[src/rtl/fpu_multiply_iterative_pkg.sv]
// Types and helpers for the iterative single-precision multiplier: float fields,
// special-value conditions, unrounded result, FSM state and working registers.
package fpu_multiply_iterative_pkg;

  typedef logic [2:0] fpu_round_mode_t;

  typedef enum logic [1:0] {ST_IDLE, ST_MUL, ST_NORM, ST_DONE} fpu_mul_state_t;

  typedef struct packed {
    logic        sign;
    logic [7:0]  exponent;
    logic [22:0] mantissa;
  } fpu_float_t;

  typedef struct packed {
    logic nan;
    logic inf;
    logic zero;
  } fpu_cond_t;

  typedef struct packed {
    logic        sign;
    logic [7:0]  exponent;
    logic [23:0] mantissa;
    logic [2:0]  guard;
    fpu_cond_t   cond;
  } fpu_result_t;

  typedef struct packed {
    logic              sign;
    logic signed [9:0] exponent;
    fpu_cond_t         cond;
  } fpu_mul_exp_t;

  typedef struct packed {
    logic              sign;
    logic [47:0]       product;
    logic signed [9:0] exponent;
    fpu_cond_t         cond;
    fpu_round_mode_t   mode;
    logic [4:0]        count;
  } fpu_mul_work_t;

  // Denormals flush to zero, so any zero exponent counts as zero.
  function automatic fpu_cond_t fpu_float_classify(fpu_float_t f);
    fpu_cond_t c;
    c.zero = (f.exponent == 8'd0);
    c.inf  = (f.exponent == 8'hFF) && (f.mantissa == 23'd0);
    c.nan  = (f.exponent == 8'hFF) && (f.mantissa != 23'd0);
    return c;
  endfunction

  function automatic fpu_mul_exp_t fpu_float_mul_exponent(fpu_float_t a, fpu_float_t b);
    fpu_mul_exp_t r;
    fpu_cond_t    ca;
    fpu_cond_t    cb;
    ca = fpu_float_classify(a);
    cb = fpu_float_classify(b);
    r.sign      = a.sign ^ b.sign;
    r.exponent  = $signed({2'b00, a.exponent}) + $signed({2'b00, b.exponent}) - 10'sd127;
    r.cond.nan  = ca.nan | cb.nan | (ca.inf & cb.zero) | (ca.zero & cb.inf);
    r.cond.inf  = ca.inf | cb.inf;
    r.cond.zero = ca.zero | cb.zero;
    return r;
  endfunction

  // Flags resolve nan > inf > zero; forced results carry no mantissa bits.
  function automatic fpu_result_t fpu_float_mul_normalize(fpu_mul_work_t w);
    fpu_result_t       r;
    logic signed [9:0] e;
    logic [23:0]       m;
    logic [2:0]        g;
    if (w.product[47]) begin
      e = w.exponent + 10'sd1;
      m = w.product[47:24];
      g = {w.product[23:22], |w.product[21:0]};
    end else begin
      e = w.exponent;
      m = w.product[46:23];
      g = {w.product[22:21], |w.product[20:0]};
    end
    r      = '0;
    r.sign = w.sign;
    if (w.cond.nan) begin
      r.cond.nan = 1'b1;
      r.exponent = 8'hFF;
    end else if (w.cond.inf || e >= 10'sd255) begin
      r.cond.inf = 1'b1;
      r.exponent = 8'hFF;
    end else if (w.cond.zero || e <= 10'sd0) begin
      r.cond.zero = 1'b1;
    end else begin
      r.exponent = e[7:0];
      r.mantissa = m;
      r.guard    = g;
    end
    return r;
  endfunction

endpackage

[src/rtl/fpu_multiply_iterative_if.sv]
// Operand and result valid/ready channels of the iterative multiplier.
interface fpu_multiply_iterative_if;
  logic        in_valid;
  logic        in_ready;
  logic [31:0] in_a;
  logic [31:0] in_b;
  logic [2:0]  in_mode;
  logic        out_valid;
  logic        out_ready;
  logic        out_sign;
  logic [7:0]  out_exponent;
  logic [23:0] out_mantissa;
  logic [2:0]  out_guard;
  logic        out_nan;
  logic        out_inf;
  logic        out_zero;
  logic [2:0]  out_mode;

  modport master (
    output in_valid, in_a, in_b, in_mode, out_ready,
    input  in_ready, out_valid, out_sign, out_exponent, out_mantissa,
           out_guard, out_nan, out_inf, out_zero, out_mode
  );

  modport slave (
    input  in_valid, in_a, in_b, in_mode, out_ready,
    output in_ready, out_valid, out_sign, out_exponent, out_mantissa,
           out_guard, out_nan, out_inf, out_zero, out_mode
  );
endinterface

[src/rtl/fpu_multiply_iterative_step.sv]
// One shift-add iteration: accumulates mcand times the low RADIX_BITS of mplier,
// then advances both operands by RADIX_BITS.
module fpu_mul_step #(
  parameter int RADIX_BITS = 1
) (
  input  logic [47:0] acc,
  input  logic [47:0] mcand,
  input  logic [23:0] mplier,
  output logic [47:0] acc_next,
  output logic [47:0] mcand_next,
  output logic [23:0] mplier_next
);
  logic [47:0] pp [RADIX_BITS];
  logic [47:0] pp_sum;

  for (genvar gi = 0; gi < RADIX_BITS; gi++) begin : g_pp
    assign pp[gi] = mplier[gi] ? (mcand << gi) : 48'd0;
  end

  always_comb begin
    pp_sum = 48'd0;
    for (int i = 0; i < RADIX_BITS; i++) pp_sum = pp_sum + pp[i];
  end

  assign acc_next    = acc + pp_sum;
  assign mcand_next  = mcand << RADIX_BITS;
  assign mplier_next = mplier >> RADIX_BITS;
endmodule

[src/rtl/fpu_multiply_iterative.sv]
// Iterative single-precision multiplier producing unrounded mantissa + GRS bits.
// Define FPU_MUL_EARLY_OUT_EN to skip the MUL phase for nan/inf/zero operands.
module fpu_multiply_iterative
  import fpu_multiply_iterative_pkg::*;
#(
  parameter int RADIX_BITS = 1
) (
  input logic                     clk,
  input logic                     rst_n,
  fpu_multiply_iterative_if.slave bus
);
  localparam int         ITERS = 24 / RADIX_BITS;
  localparam logic [4:0] LAST  = 5'(ITERS - 1);

  fpu_mul_state_t state_reg, state_next;
  fpu_mul_work_t  work_reg;
  fpu_result_t    result_reg;
  logic [47:0]    mcand_reg;
  logic [23:0]    mplier_reg;
  logic [47:0]    acc_next, mcand_next;
  logic [23:0]    mplier_next;
  fpu_float_t     a_f, b_f;
  fpu_mul_exp_t   cap;
  logic           early_out;

  assign a_f = bus.in_a;
  assign b_f = bus.in_b;
  assign cap = fpu_float_mul_exponent(a_f, b_f);

`ifdef FPU_MUL_EARLY_OUT_EN
  assign early_out = |cap.cond;
`else
  assign early_out = 1'b0;
`endif

  fpu_mul_step #(.RADIX_BITS(RADIX_BITS)) u_step (
    .acc         (work_reg.product),
    .mcand       (mcand_reg),
    .mplier      (mplier_reg),
    .acc_next    (acc_next),
    .mcand_next  (mcand_next),
    .mplier_next (mplier_next)
  );

  always_ff @(posedge clk or negedge rst_n) begin
    if (!rst_n) state_reg <= ST_IDLE;
    else        state_reg <= state_next;
  end

  always_comb begin
    state_next = state_reg;
    case (state_reg)
      ST_IDLE: if (bus.in_valid) state_next = early_out ? ST_NORM : ST_MUL;
      ST_MUL:  if (work_reg.count == LAST) state_next = ST_NORM;
      ST_NORM: state_next = ST_DONE;
      ST_DONE: if (bus.out_ready) state_next = ST_IDLE;
      default: state_next = ST_IDLE;
    endcase
  end

  always_comb begin
    bus.in_ready  = (state_reg == ST_IDLE);
    bus.out_valid = (state_reg == ST_DONE);
  end

  // Multiplicand walks left and multiplier walks right, so each step sees its bits at [0].
  always_ff @(posedge clk or negedge rst_n) begin
    if (!rst_n) begin
      work_reg   <= '0;
      result_reg <= '0;
      mcand_reg  <= '0;
      mplier_reg <= '0;
    end else begin
      case (state_reg)
        ST_IDLE: if (bus.in_valid) begin
          work_reg.sign     <= cap.sign;
          work_reg.product  <= 48'd0;
          work_reg.exponent <= cap.exponent;
          work_reg.cond     <= cap.cond;
          work_reg.mode     <= bus.in_mode;
          work_reg.count    <= 5'd0;
          mcand_reg         <= {24'd0, 1'b1, a_f.mantissa};
          mplier_reg        <= {1'b1, b_f.mantissa};
        end
        ST_MUL: begin
          work_reg.product <= acc_next;
          work_reg.count   <= work_reg.count + 5'd1;
          mcand_reg        <= mcand_next;
          mplier_reg       <= mplier_next;
        end
        ST_NORM: result_reg <= fpu_float_mul_normalize(work_reg);
        default: ;
      endcase
    end
  end

  assign bus.out_sign     = result_reg.sign;
  assign bus.out_exponent = result_reg.exponent;
  assign bus.out_mantissa = result_reg.mantissa;
  assign bus.out_guard    = result_reg.guard;
  assign bus.out_nan      = result_reg.cond.nan;
  assign bus.out_inf      = result_reg.cond.inf;
  assign bus.out_zero     = result_reg.cond.zero;
  assign bus.out_mode     = work_reg.mode;
endmodule

[src/flat_wrapper.sv]
// flat-port wrapper written by rule: the top's interface ports become plain ports
module fpu_multiply_iterative_flat import fpu_multiply_iterative_pkg::*;
#(
  parameter int RADIX_BITS = 1
)
  (clk, rst_n, bus_in_valid, bus_in_a, bus_in_b, bus_in_mode, bus_out_ready, bus_in_ready, bus_out_valid, bus_out_sign, bus_out_exponent, bus_out_mantissa, bus_out_guard, bus_out_nan, bus_out_inf, bus_out_zero, bus_out_mode);
  fpu_multiply_iterative_if bus_i ();
  input logic clk;
  input logic rst_n;
  input wire logic [$bits(bus_i.in_valid)-1:0] bus_in_valid;
  input wire logic [$bits(bus_i.in_a)-1:0] bus_in_a;
  input wire logic [$bits(bus_i.in_b)-1:0] bus_in_b;
  input wire logic [$bits(bus_i.in_mode)-1:0] bus_in_mode;
  input wire logic [$bits(bus_i.out_ready)-1:0] bus_out_ready;
  output wire logic [$bits(bus_i.in_ready)-1:0] bus_in_ready;
  output wire logic [$bits(bus_i.out_valid)-1:0] bus_out_valid;
  output wire logic [$bits(bus_i.out_sign)-1:0] bus_out_sign;
  output wire logic [$bits(bus_i.out_exponent)-1:0] bus_out_exponent;
  output wire logic [$bits(bus_i.out_mantissa)-1:0] bus_out_mantissa;
  output wire logic [$bits(bus_i.out_guard)-1:0] bus_out_guard;
  output wire logic [$bits(bus_i.out_nan)-1:0] bus_out_nan;
  output wire logic [$bits(bus_i.out_inf)-1:0] bus_out_inf;
  output wire logic [$bits(bus_i.out_zero)-1:0] bus_out_zero;
  output wire logic [$bits(bus_i.out_mode)-1:0] bus_out_mode;
  assign bus_i.in_valid = bus_in_valid;
  assign bus_i.in_a = bus_in_a;
  assign bus_i.in_b = bus_in_b;
  assign bus_i.in_mode = bus_in_mode;
  assign bus_i.out_ready = bus_out_ready;
  assign bus_in_ready = bus_i.in_ready;
  assign bus_out_valid = bus_i.out_valid;
  assign bus_out_sign = bus_i.out_sign;
  assign bus_out_exponent = bus_i.out_exponent;
  assign bus_out_mantissa = bus_i.out_mantissa;
  assign bus_out_guard = bus_i.out_guard;
  assign bus_out_nan = bus_i.out_nan;
  assign bus_out_inf = bus_i.out_inf;
  assign bus_out_zero = bus_i.out_zero;
  assign bus_out_mode = bus_i.out_mode;
  fpu_multiply_iterative #(.RADIX_BITS(RADIX_BITS)) u_core (.clk(clk), .rst_n(rst_n), .bus(bus_i));
endmodule
[config.mk]
export PLATFORM = ihp-sg13g2
export DESIGN_NAME = fpu_multiply_iterative_flat
export DESIGN_NICKNAME = d
export VERILOG_FILES = /design/src/rtl/fpu_multiply_iterative_pkg.sv /design/src/rtl/fpu_multiply_iterative_if.sv /design/src/rtl/fpu_multiply_iterative_step.sv /design/src/rtl/fpu_multiply_iterative.sv /design/src/flat_wrapper.sv
export SDC_FILE = /design/constraint.sdc
export NUM_CORES = 1
export LEC_CHECK = 0
export BUFFER_PORTS_ARGS = -buffer_cell sg13g2_buf_2
export CORE_MARGIN = 35
export CORE_UTILIZATION = 61
export DETAILED_ROUTE_END_ITERATION = 8
export PLACE_DENSITY = 0.78
export SYNTH_ARGS = -nofsm -noshare
export SYNTH_HDL_FRONTEND = slang
export SYNTH_SLANG_ARGS = --single-unit
[constraint.sdc]
create_clock -name clk -period 2.7 [get_ports clk]
set_input_delay 0.81 -clock clk [delete_from_list [all_inputs] [get_ports clk]]
set_output_delay 0.81 -clock clk [all_outputs]
set_load 0.02 [all_outputs]
After elaboration in Yosys (flattened, before gate mapping)
Index checks and enable logic that the tools add are counted.

Register bits after elaboration: 183.

Add/subtract/negate cells: 5. Magnitude comparators: 2. Equality and inequality tests: 9. Multiplexer cells: 26. Bitwise logic cells: 8. Reductions and logical operators: 19.

Operators by type and width (number): $pmux W48 S2 (2); $mux W48 (2); $mux W69 (1); $mux W27 (2); $add A48 B48 Y48 (1); $mux W24 (2); $pmux W24 S2 (1); $logic_not A23 Y1 (2); $reduce_bool A23 Y1 (2); $mux W35 (1); $reduce_or A22 Y1 (1); $reduce_or A21 Y1 (1); $mux W10 (2); $eq A8 B8 Y1 const B (2); $logic_not A8 Y1 (2); $mux W8 (2); $add A10 B2 Y10 const B (1); $ge A10 B9 Y1 const B (1); $le A10 B1 Y1 const B (1); $pmux W5 S2 (1); $sub A10 B8 Y10 const B (1); $add A8 B8 Y9 (1); $mux W2 (4); $pmux W2 S4 (1); 17 further kinds (32).

Longest topological paths before layout
Gate-level depths: netlist of the first run.

Depth after elaboration: 8. Gate-level depth with buffers: 18. Gate-level depth less buffers: 12.

Cells and area by module
Synthesis of the first run repeated with hierarchy kept, for this count alone.

Cell total of the unflattened synthesis: 2003. Area total of the unflattened synthesis: 25866.5 um2.

By module, submodules not included: fpu_multiply_iterative (times used 1, cells an instance 928, area an instance 15647.8 um2); fpu_mul_step (times used 1, cells an instance 1075, area an instance 10218.7 um2).

Least setup slack after synthesis of the first run
Ideal clock, no wire load.

Kind: in2reg. Start point: in bus_in_a[23]. End point: reg u_core.work_reg[19] (netlist name). Setup time: 0.128 ns. Arrival time: 2.389 ns. Data required time: 2.572 ns. Slack: 0.183 ns. Cell stages on the path: 14. Buffers on the path: 2. Path through: buf_1 -> a21o_1 -> a221oi_1 -> o21ai_1 -> o21ai_1 -> nand2_1 -> a21o_1 -> o21ai_1 -> a21o_1 -> buf_1 -> nand3_1 -> a21oi_1 -> mux2_1 -> o21ai_1.

Cells in the longest elaborated chain, start to end: 2.

RTL lines: start, declared (RTL line flat_wrapper.sv:11) `input wire logic [$bits(bus_i.in_a)-1:0] bus_in_a;`; $add A8 B8 Y9 (RTL line fpu_multiply_iterative_pkg.sv:60) `r.exponent = $signed({2'b00, a.exponent}) + $signed({2'b00, b.exponent}) - 10'sd127;`; $sub A10 B8 Y10 (RTL line fpu_multiply_iterative_pkg.sv:60); end, declared (RTL line fpu_multiply_iterative.sv:16) `fpu_mul_work_t work_reg;`.

No other way between the ends. A chain may end at the register's enable or synchronous reset.

Final worst setup path of the first run
Start point: reg u_core.work_reg[38] (netlist name). End point: reg u_core.work_reg[68] (netlist name).

Cells in the longest elaborated chain, start to end: 2.

RTL lines: $add A48 B48 Y48 (RTL line fpu_multiply_iterative_step.sv:25) `assign acc_next = acc + pp_sum;`; $pmux W48 S2 (RTL line fpu_multiply_iterative.sv:74) `case (state_reg)`.

No other way between the ends.

==> metrics.json, run 1 <==
{
  "sta": {
    "postLayoutSetupSlackWorst_ns": 0.139,
    "setup_violations": 0,
    "finalHoldViolCount": 0,
    "final_period_minus_worst_setup_slack_ns": 2.56,
    "rsz_0062_raised_after_global_routing": "false",
    "setup_total_negative_slack_ns": 0,
    "timing.final.max_slew_violations": 0,
    "worst_case_hold_slack_ns": 0.281,
    "layout_worst_path_cycle_share_pct": 94.8,
    "timing_worst_slew_pin_value_ns": 0.495,
    "timing.clock.skew_ns": 0.00911,
    "slew_headroom_pct": 80.3,
    "max_fanout_violation_count": 1,
    "max_freq_mhz": 391
  },
  "floorplanning": {
    "well_tap_count": 0,
    "core_area_um2": 42200,
    "floorplan.io_pins": 115,
    "die_area_um2": 76700,
    "site_row_count": 54,
    "chipWidth_um": 277,
    "die_height_um": 277,
    "initial_core_utilization_pct": 61.9
  },
  "flow_run": {
    "cap_viol_max_count": 0
  },
  "layout": {
    "multi_input_area_um2": 13500,
    "layout-drive-gt1-share_pct": 8.74,
    "largest_register_ffs": 67,
    "syn2layout_area_growth_pct": 5.87,
    "final_core_utilization_pct": 65.5,
    "n_antenna_cell": 0,
    "ff_latch_area_um2": 8960,
    "nFillCells": 2224,
    "postLayoutCellArea_um2": 27700,
    "stdcell_count": 2117,
    "num-nets-final": 2181
  },
  "power": {
    "p_leak_nw": 1050,
    "power.total_mw": 14.8,
    "ir_worst_vdd_uv": 8490,
    "total_power_per_unit_cell_area_nw_per_um2": 533,
    "psw_mw": 5.33,
    "power.combinational.fraction_pct": 41.2,
    "switching_share_pct": 36.1,
    "internal_power_mw": 9.42,
    "power.share.sequential_pct": 40.8,
    "power_frac_clock_pct": 18.1
  },
  "place": {
    "io_buffers": 114,
    "post-dp-hpwl_um": 42900,
    "dp_worst_setup_slack_ns": 0.0863,
    "dp.cells": 2055,
    "post_dp_cell_area_um2": 26100,
    "rd_place_congestion": 0.523
  },
  "drt": {
    "drt-total-wl_um": 54800,
    "post-route-drc-count": 0,
    "viasPerCell": 6.65,
    "final_antenna_net_count": 0,
    "drtPass1Iterations": 5,
    "wire_per_inst_um": 25.9,
    "initialDrtViolationCount": 973,
    "routed-via-count": 14100
  },
  "grt": {
    "wire_length_of_the_first_global_routing_pass_um": 86000,
    "overflow": 0,
    "antenna_violations_before_repair": 0,
    "grt_usage_pct": 9.14,
    "grt_start_max_net_pins": 17,
    "grt_pass1_vias": 13300
  },
  "critical_path": {
    "crit_path_top_delay_cell": "sg13g2_a221oi_1",
    "timing.critical_path.fanout_max": 8,
    "type_of_the_worst_setup_path": "flop to flop",
    "cp_data_required_time_ns": 2.96,
    "startpoint_type": "flop",
    "cp_cell_sequence": "buf_1 > nor2b_1 > a22oi_1 > o21ai_1 > nor2b_1 > a221oi_1 > a221oi_1 > a221oi_1 > buf_2 > and3_2 > nand2b_1 > a221oi_1 > a21o_2 > a21o_1",
    "cpMostUsedCell": "sg13g2_a221oi_1",
    "worst_setup_path_end_kind": "flop",
    "timing.critical_path.arrival_ns": 2.82,
    "timing.critical_path.slowest_cell_delay_ns": 0.41
  },
  "cts": {
    "tritoncts": "done",
    "max-clock-path-buffers": 3,
    "cts_root_buffer": "sg13g2_buf_8",
    "number_of_hold_buffers_added_after_cts": 0,
    "htree_num_levels": 5,
    "clk_pin_slew_ns": 0.03,
    "cts_made_buffers": 49,
    "tritoncts_num_sinks": 183,
    "clk_latency_ns": 0.38
  },
  "synth": {
    "postSynthRegisterBits": 183,
    "net_count_after_synthesis": 2033,
    "synth-seq-area-share_pct": 34.3,
    "post_synth.cell_area_avg_um2": 13.3,
    "leading_register_cell_type_out_of_synthesis": "sg13g2_dfrbpq_1",
    "mappedNetlistArea_um2": 26100,
    "synth_cell_types": 38,
    "synth_warnings": 1,
    "syn_inst": 1962
  },
  "hold_path": {
    "worst_hold_path_type": "flop to flop"
  },
  "outcome": {
    "violations_in_the_final_reports": "fanout limit",
    "outcome": "complete, but fails checks"
  }
}
final timing paths:
path	from	to	slack [ns]	cells after the start
min in group asynchronous	rst_n	u_core.bus.out_mantissa[0]	0.70	1
setup / recovery	u_core.work_reg[38]	u_core.work_reg[68]	0.14	14
setup reg to reg	u_core.work_reg[38]	u_core.work_reg[68]	0.14	14
hold / removal	u_core.mplier_reg[3]	u_core.mplier_reg[3]	0.28	2
hold reg to reg	u_core.mplier_reg[3]	u_core.mplier_reg[3]	0.28	2
max in group asynchronous	rst_n	u_core.mcand_reg[22]	1.34	5
layout by cell type (no fill, tap or decap), types with 43 or more instances in the layout:
cell type	synthesis	layout
sg13g2_o21ai_1	274	274
sg13g2_buf_1	151	232
sg13g2_nand2_1	204	204
sg13g2_dfrbpq_1	183	183
sg13g2_inv_1	133	142
sg13g2_a21oi_1	139	139
sg13g2_buf_2	54	126
sg13g2_a22oi_1	120	120
sg13g2_nand3_1	83	83
sg13g2_and2_1	74	74
sg13g2_nor2_1	73	73
sg13g2_nor2b_1	62	62
sg13g2_a21o_1	49	49
sg13g2_xor2_1	47	47
sg13g2_nor3_1	43	43
cell families after synthesis:
family / share of synthesized area (%)
AND/OR/NAND/NOR: 22.0
buffers and inverters: 13.9
AO/OA/AOI/OAI: 23.1
multiplexers: 1.94
XOR/XNOR: 4.78
flip-flops: 34.3
final cells by class:
cell class	count	share of cell area [%]
multi-input cells	1382	49.0
flip-flops and latches	183	32.4
repair buffers	360	10.4
clock buffers	49	5.44
inverters	134	2.64
clock inverters	9	0.177
synthesized netlist by cell type, types with 11 or more instances:
library cell,instances,share of area (%)
sg13g2_xor2_1,47,2.6
sg13g2_nor4_1,25,1.0
sg13g2_inv_1,133,2.8
sg13g2_nand3b_1,11,0.53
sg13g2_buf_2,54,1.9
sg13g2_dfrbpq_1,183,34
sg13g2_buf_4,26,1.4
sg13g2_nand2b_1,15,0.52
sg13g2_a21o_1,49,2.4
sg13g2_a221oi_1,24,1.3
sg13g2_or2_1,16,0.56
sg13g2_nor3_1,43,1.5
sg13g2_buf_8,24,2.2
sg13g2_xnor2_1,39,2.2
sg13g2_nor2_1,73,2.0
sg13g2_nor2b_1,62,2.2
sg13g2_nand3_1,83,2.9
sg13g2_nand2_1,204,5.7
sg13g2_buf_1,151,4.2
sg13g2_a22oi_1,120,5.0
sg13g2_mux2_1,28,1.9
sg13g2_and2_1,74,2.6
sg13g2_and3_1,14,0.68
sg13g2_a21oi_1,139,4.8
sg13g2_nand4_1,27,1.1
sg13g2_o21ai_1,274,9.5
power groups by stage:
stage / sequential [mW] / clock, mW / combinational (mW)
6_report: 6.01 / 2.67 / 6.07
5_1_grt: 6.12 / 2.81 / 6.73
4_1_cts: 6.01 / 2.69 / 6.03
3_5_place_dp: 6.03 / 0 / 5.97
3_3_place_gp: 6.00 / 0 / 5.77
2_1_floorplan: 5.62 / 0 / 5.35
critical path, delay by kind of cell, from the launching register on:
kind,cells,cell delay (ns)
DFF,1,0.22
AOI/OAI and AO/OA,8,1.49
and+or+nand+nor,4,0.45
buffers and inverters,2,0.29
repair_timing:
action                     in CTS  in global routing
gates resized for setup         0                  0
setup endpoints to repair       0                  2
setup buffers                   0                  4
metal layers:
layer / track usage [%] / wire length [um] / vias up
Metal5: 0 / 45 / -
Metal4: 0.122 / 3140 / 10
Metal1: - / - / 7113
Metal2: 23.6 / 28600 / 6383
Metal3: 13.8 / 23100 / 575
(Power assumes the default switching activity.)
==> inputs of run 2 (changes only) <==
--- a/config.mk
+++ b/config.mk
@@ -6,9 +6,9 @@
 export NUM_CORES = 1
 export LEC_CHECK = 0
 export BUFFER_PORTS_ARGS = -buffer_cell sg13g2_buf_2
-export CORE_MARGIN = 35
 export CORE_UTILIZATION = 61
 export DETAILED_ROUTE_END_ITERATION = 8
+export HOLD_SLACK_MARGIN = 0.12
 export PLACE_DENSITY = 0.78
 export SYNTH_ARGS = -nofsm -noshare
 export SYNTH_HDL_FRONTEND = slang
==> constraint.sdc (replaced) <==
create_clock -name clk -period 2.7 [get_ports clk]
set_input_delay 0.27 -clock clk [delete_from_list [all_inputs] [get_ports clk]]
set_output_delay 0.27 -clock clk [all_outputs]
set_load 0.02 [all_outputs]
==> run 2 against run 1 <==
Compared with the run above: the run still ends with fanout limit unresolved; non-clock buffer count increased by 41; wire length shrank 2.0%; combinational power increased by 1%; setup slack gained 0.034 ns; worst hold slack worse by 0.13 ns; register-to-register slack improved by 0.03 ns; sequential cell count unchanged; critical endpoint is now u_core.work_reg[66]; largest cell class unchanged; largest power group unchanged; highest routed layer unchanged.
==> metrics.json, run 2 (synthesis results as in run 1) <==
{
  "sta": {
    "finalHoldViolCount": 0,
    "max_fanout_violation_count": 1,
    "final_period_minus_worst_setup_slack_ns": 2.53,
    "timing.clock.skew_ns": 0.0173,
    "timing.final.max_slew_violations": 0,
    "max_freq_mhz": 396,
    "rsz_0062_raised_after_global_routing": "false",
    "setup_violations": 0,
    "slew_headroom_pct": 80.6,
    "timing_worst_slew_pin_value_ns": 0.488,
    "layout_worst_path_cycle_share_pct": 93.6,
    "setup_total_negative_slack_ns": 0
  },
  "drt": {
    "routed-via-count": 14400,
    "post-route-drc-count": 0,
    "routed_length_on_metal4_um": 3680,
    "initialDrtViolationCount": 956,
    "drt-metal2-wl_um": 27000,
    "drt-total-wl_um": 53700,
    "wire_per_inst_um": 24.9,
    "drtPass1Iterations": 4,
    "viasPerCell": 6.67,
    "final_antenna_net_count": 0,
    "maxUsedRoutingLayer": "Metal5",
    "total_length_of_routed_metal3_wires_um": 23000
  },
  "power": {
    "total_power_per_unit_cell_area_nw_per_um2": 522,
    "p_leak_nw": 1020,
    "power.total_mw": 14.8,
    "ir_worst_vdd_uv": 10200
  },
  "layout": {
    "layout.cells.most_common": "sg13g2_o21ai_1",
    "syn2layout_area_growth_pct": 8.56,
    "n_antenna_cell": 0,
    "final_core_utilization_pct": 67.3,
    "mostFrequentLayoutCells": "sg13g2_o21ai_1, sg13g2_buf_1, sg13g2_nand2_1",
    "num-nets-final": 2222,
    "postLayoutCellArea_um2": 28400,
    "largest_register_ffs": 67,
    "layout-drive-gt1-share_pct": 8.76
  },
  "cts": {
    "clk_pin_slew_ns": 0.03,
    "post-cts-setup-buffer-count": 0,
    "cts_made_buffers": 49,
    "htree_num_levels": 5,
    "clk_latency_ns": 0.38,
    "tritoncts_num_sinks": 183,
    "max-clock-path-buffers": 3,
    "post_cts_sizing": 0,
    "cts_root_buffer": "sg13g2_buf_8",
    "tritoncts": "done"
  },
  "critical_path": {
    "reg2reg_from": "u_core.work_reg[34]",
    "path_buf_inv": 1,
    "critical_path.startpoint": "u_core.work_reg[34]",
    "timing.critical_path.arrival_ns": 2.78,
    "ff2ff_path_depth": 13,
    "type_of_the_worst_setup_path": "flop to flop",
    "timing.critical_path.fanout_max": 8,
    "critical_path.endpoint": "u_core.work_reg[66]",
    "cp_cell_sequence": "buf_2 > xor2_1 > a22oi_1 > o21ai_1 > and2_1 > a221oi_1 > a221oi_1 > a221oi_1 > and3_2 > o21ai_1 > xor2_1 > a21o_1 > nand3_1",
    "timing.critical_path.slowest_cell_delay_ns": 0.37,
    "r2r_slack_ns": 0.17,
    "startpoint_type": "flop",
    "cpMostUsedCell": "sg13g2_a221oi_1",
    "worst_setup_path_end_kind": "flop",
    "r2r_end": "u_core.work_reg[66]",
    "cp_data_required_time_ns": 2.95,
    "path_depth": 13,
    "crit_path_top_delay_cell": "sg13g2_a221oi_1",
    "largest_delay_contributor_family_on_the_critical_path": "compound AO/OA/AOI/OAI gates"
  },
  "hold_path": {
    "hold-path-cell-count": 3,
    "worst_hold_path_type": "input pin to flop",
    "min-delay-start": "bus_in_a[20]"
  },
  "outcome": {
    "outcome": "complete, but fails checks",
    "violations_in_the_final_reports": "fanout limit"
  },
  "floorplanning": {
    "floorplan.io_pins": 115,
    "chipWidth_um": 242,
    "core_area_um2": 42100,
    "die_height_um": 242,
    "site_row_count": 54,
    "well_tap_count": 0,
    "die_area_um2": 58600,
    "initial_core_utilization_pct": 62.0
  },
  "flow_run": {
    "cap_viol_max_count": 0
  },
  "grt": {
    "antenna_violations_before_repair": 0,
    "overflow": 0,
    "wire_length_of_the_first_global_routing_pass_um": 86000,
    "grt_start_max_net_pins": 17,
    "grt_usage_pct": 12.0,
    "grt_pass1_vias": 13700
  },
  "place": {
    "io_buffers": 114,
    "post_dp_cell_area_um2": 26100,
    "post-dp-hpwl_um": 40500,
    "rd_place_congestion": 0.537
  }
}
run 2: cell types whose count changed in the layout (fill, tap and decap cells not counted), sizes merged:
cell / delta
dlygate4sd3: +47
buf: -6
run 2: final cells by class:
class	count	area [um2]
fill	2154	13800
clock inverter	9	49.0
clock buffer	49	1500
multi-input combinational	1382	13500
sequential	183	8960
inverter	134	731
timing repair buffer	401	3580
run 2: timing repair:
action,in CTS,in global routing
endpoints found under the setup margin,0,0
hold buffers,46,1
hold endpoints to repair,45,1
run 2: worst min path at each step:
stage	endpoint
after floorplan	u_core.mplier_reg[10]
after global placement	u_core.mplier_reg[9]
after detailed placement	u_core.mplier_reg[9]
after CTS	u_core.mcand_reg[20]
after global routing	u_core.mcand_reg[20]
final	u_core.mcand_reg[20]
run 2: where the power goes:
part | total (mW) | internal [mW] | switching (mW)
clock network | 2.66 | 1.77 | 0.895
registers | 6.00 | 5.26 | 0.738
logic | 6.14 | 2.44 | 3.70
run 2: tightest hold or removal path, delay by kind of cell:
kind	cells	cell delay, ns
AOI/OAI and AO/OA	2	0.13
buffers and inverters	1	0.08
run 2: through the flow:
step | worst slack (ns) | hold slack (ns) | instances
floorplan | 0.723 | 0.262 | 1962
global placement | 0.355 | 0.272 | 2053
detailed placement | 0.255 | 0.274 | 2053
CTS | 0.239 | 0.130 | 2157
global route | 0.00770 | 0.130 | 2158
finish | 0.173 | 0.147 | 2158
run 2: per-layer routing:
metal   track usage [%]  vias up
Metal1                -     7207
Metal2             31.2     6537
Metal3             18.3      646
Metal4           0.0299        6
Metal5                0        -
==> inputs of run 3 (changes only) <==
--- a/config.mk
+++ b/config.mk
@@ -5,10 +5,12 @@
 export SDC_FILE = /design/constraint.sdc
 export NUM_CORES = 1
 export LEC_CHECK = 0
+export ABC_CLOCK_PERIOD_IN_PS = 2700
 export BUFFER_PORTS_ARGS = -buffer_cell sg13g2_buf_2
 export CORE_UTILIZATION = 61
 export DETAILED_ROUTE_END_ITERATION = 8
-export HOLD_SLACK_MARGIN = 0.12
+export HOLD_SLACK_MARGIN = 0.15
+export MAX_ROUTING_LAYER = Metal4
 export PLACE_DENSITY = 0.78
 export SYNTH_ARGS = -nofsm -noshare
 export SYNTH_HDL_FRONTEND = slang
==> run 3 against run 2 <==
Compared with the run above: the run still ends with fanout limit unresolved; maximum frequency is 0.75% higher; worst hold slack better by 0.042 ns; register-to-register slack better by 0.02 ns; global-route usage is 4.6 points higher; sequential cell count stayed put; sequential power hardly changed; clock skew is 0.010 ns lower; critical endpoint unchanged; largest power group unchanged.
==> metrics.json, run 3 (synthesis results as in run 1) <==
{
  "layout": {
    "layout-drive-gt1-share_pct": 8.75,
    "n_antenna_cell": 0,
    "layout.cells.most_common": "sg13g2_o21ai_1",
    "largest_register_ffs": 67,
    "postLayoutCellArea_um2": 28400,
    "mostFrequentLayoutCells": "sg13g2_o21ai_1, sg13g2_buf_1, sg13g2_nand2_1",
    "syn2layout_area_growth_pct": 8.68,
    "num-nets-final": 2224
  },
  "grt": {
    "wire_length_of_the_first_global_routing_pass_um": 86100,
    "gr-max-usage-layer": "Metal2",
    "metal3_capacity_usage_during_global_routing_pct": 18.1,
    "grt_start_max_net_pins": 17,
    "grt_pass1_vias": 13800,
    "antenna_violations_before_repair": 0,
    "metal2_track_demand_over_resource_pct": 31.3,
    "global_route_track_usage_on_metal4_pct": 0.105,
    "grt_usage_pct": 16.6,
    "overflow": 0
  },
  "place": {
    "post_dp_cell_area_um2": 26100,
    "io_buffers": 114,
    "post-dp-hpwl_um": 40500,
    "dp_worst_setup_slack_ns": 0.255,
    "rd_place_congestion": 0.670
  },
  "critical_path": {
    "r2r_slack_ns": 0.19,
    "type_of_the_worst_setup_path": "flop to flop",
    "startpoint_type": "flop",
    "worst_setup_path_end_kind": "flop",
    "reg2reg_from": "u_core.work_reg[34]",
    "ff2ff_path_depth": 13,
    "cp_data_required_time_ns": 2.95,
    "r2r_end": "u_core.work_reg[66]",
    "timing.critical_path.arrival_ns": 2.76,
    "timing.critical_path.fanout_max": 8
  },
  "drt": {
    "initialDrtViolationCount": 1021,
    "final_antenna_net_count": 0,
    "drt-total-wl_um": 53800,
    "drtPass1Iterations": 5,
    "viasPerCell": 6.70,
    "routed-via-count": 14500,
    "wire_per_inst_um": 24.9,
    "post-route-drc-count": 0
  },
  "cts": {
    "post_cts_sizing": 0,
    "tritoncts_num_sinks": 183,
    "max-clock-path-buffers": 3,
    "cts_made_buffers": 49,
    "clk_latency_ns": 0.38,
    "cts_root_buffer": "sg13g2_buf_8",
    "clk_pin_slew_ns": 0.03,
    "tritoncts": "done",
    "htree_num_levels": 5
  },
  "power": {
    "total_power_per_unit_cell_area_nw_per_um2": 522,
    "internal_power_mw": 9.48,
    "p_leak_nw": 1020,
    "power.combinational.fraction_pct": 41.5,
    "power.total_mw": 14.8,
    "power_frac_clock_pct": 18.0,
    "power.share.sequential_pct": 40.5,
    "psw_mw": 5.34,
    "ir_worst_vdd_uv": 10200,
    "switching_share_pct": 36.0
  },
  "floorplanning": {
    "core_area_um2": 42100,
    "initial_core_utilization_pct": 62.0,
    "die_area_um2": 58600,
    "site_row_count": 54,
    "die_height_um": 242,
    "chipWidth_um": 242,
    "floorplan.io_pins": 115,
    "well_tap_count": 0
  },
  "flow_run": {
    "cap_viol_max_count": 0
  },
  "sta": {
    "timing.final.max_slew_violations": 0,
    "layout_worst_path_cycle_share_pct": 92.9,
    "final_period_minus_worst_setup_slack_ns": 2.51,
    "timing_worst_slew_pin_value_ns": 0.484,
    "postLayoutSetupSlackWorst_ns": 0.192,
    "rsz_0062_raised_after_global_routing": "false",
    "max_fanout_violation_count": 1,
    "setup_total_negative_slack_ns": 0,
    "slew_headroom_pct": 80.7,
    "finalHoldViolCount": 0,
    "setup_violations": 0,
    "max_freq_mhz": 399,
    "worst_case_hold_slack_ns": 0.189,
    "timing.clock.skew_ns": 0.00728
  },
  "hold_path": {
    "hold-path-cell-count": 4,
    "hold_path_end": "u_core.mcand_reg[15]",
    "min-delay-start": "bus_in_a[15]",
    "worst_hold_path_type": "input pin to flop"
  },
  "outcome": {
    "violations_in_the_final_reports": "fanout limit",
    "outcome": "complete, but fails checks"
  }
}
-- run 3: changes by cell type in the layout (fill, tap and decap cells not counted), sizes merged --
| cell | delta |
|---|---|
| dlygate4sd3 | +2 |
-- run 3: area by class of cell --
| class | instances | area (um2) |
|---|---|---|
| clock buffer | 49 | 1500 |
| multi-input combinational | 1382 | 13500 |
| timing repair buffer | 403 | 3610 |
| fill | 2150 | 13700 |
| clock inverter | 9 | 49.0 |
| sequential | 183 | 8960 |
| inverter | 134 | 731 |
-- run 3: stage by stage --
step | utilization [%] | cells
4_1_cts | 67.4 | 2160
6_report | 67.4 | 2160
3_5_place_dp | 61.8 | 2053
5_1_grt | 67.4 | 2160
2_1_floorplan | - | 1962
3_3_place_gp | 61.8 | 2053
-- run 3: worst max path at each step --
stage / startpoint / endpoint / slack, ns / cells after the start
after floorplan: bus_in_a[23] / u_core.work_reg[19] / 0.72 / 14
after global placement: u_core.mplier_reg[0] / u_core.work_reg[57] / 0.36 / 14
after detailed placement: u_core.mplier_reg[0] / u_core.work_reg[68] / 0.25 / 12
after CTS: u_core.mplier_reg[0] / u_core.work_reg[68] / 0.24 / 12
after global routing: u_core.mplier_reg[0] / u_core.work_reg[65] / 0.03 / 13
final: u_core.work_reg[34] / u_core.work_reg[66] / 0.19 / 13
-- run 3: routing by layer --
layer   up-vias  wire length [um]
Metal5        -                 0
Metal3      664             22900
Metal1     7211                 -
Metal2     6591             27300
Metal4        0              3520
-- run 3: repair_timing --
item / CTS / global route
hold endpoints to repair: 48 / 0
hold buffers: 49 / 0
setup buffers: 0 / 0
-- run 3: worst max-delay path, stage by stage, from the launching register on --
cell and delay, ns:
sg13g2_dfrbpq_1 0.27, sg13g2_buf_2 0.16, sg13g2_xor2_1 0.18, sg13g2_a22oi_1 0.09, sg13g2_o21ai_1 0.11, sg13g2_and2_1 0.14
sg13g2_a221oi_1 0.10, sg13g2_a221oi_1 0.36, sg13g2_a221oi_1 0.28, sg13g2_and3_2 0.18, sg13g2_o21ai_1 0.13, sg13g2_xor2_1 0.17
sg13g2_a21o_1 0.14, sg13g2_nand3_1 0.08
-- run 3: power by group through the flow --
stage | Clock, mW | Sequential [mW] | Combinational, mW
6_report | 2.67 | 6.00 | 6.16
5_1_grt | 2.82 | 6.11 | 6.81
4_1_cts | 2.69 | 5.99 | 6.07
3_5_place_dp | 0 | 6.02 | 5.98
3_3_place_gp | 0 | 5.99 | 5.81
2_1_floorplan | 0 | 5.62 | 5.35
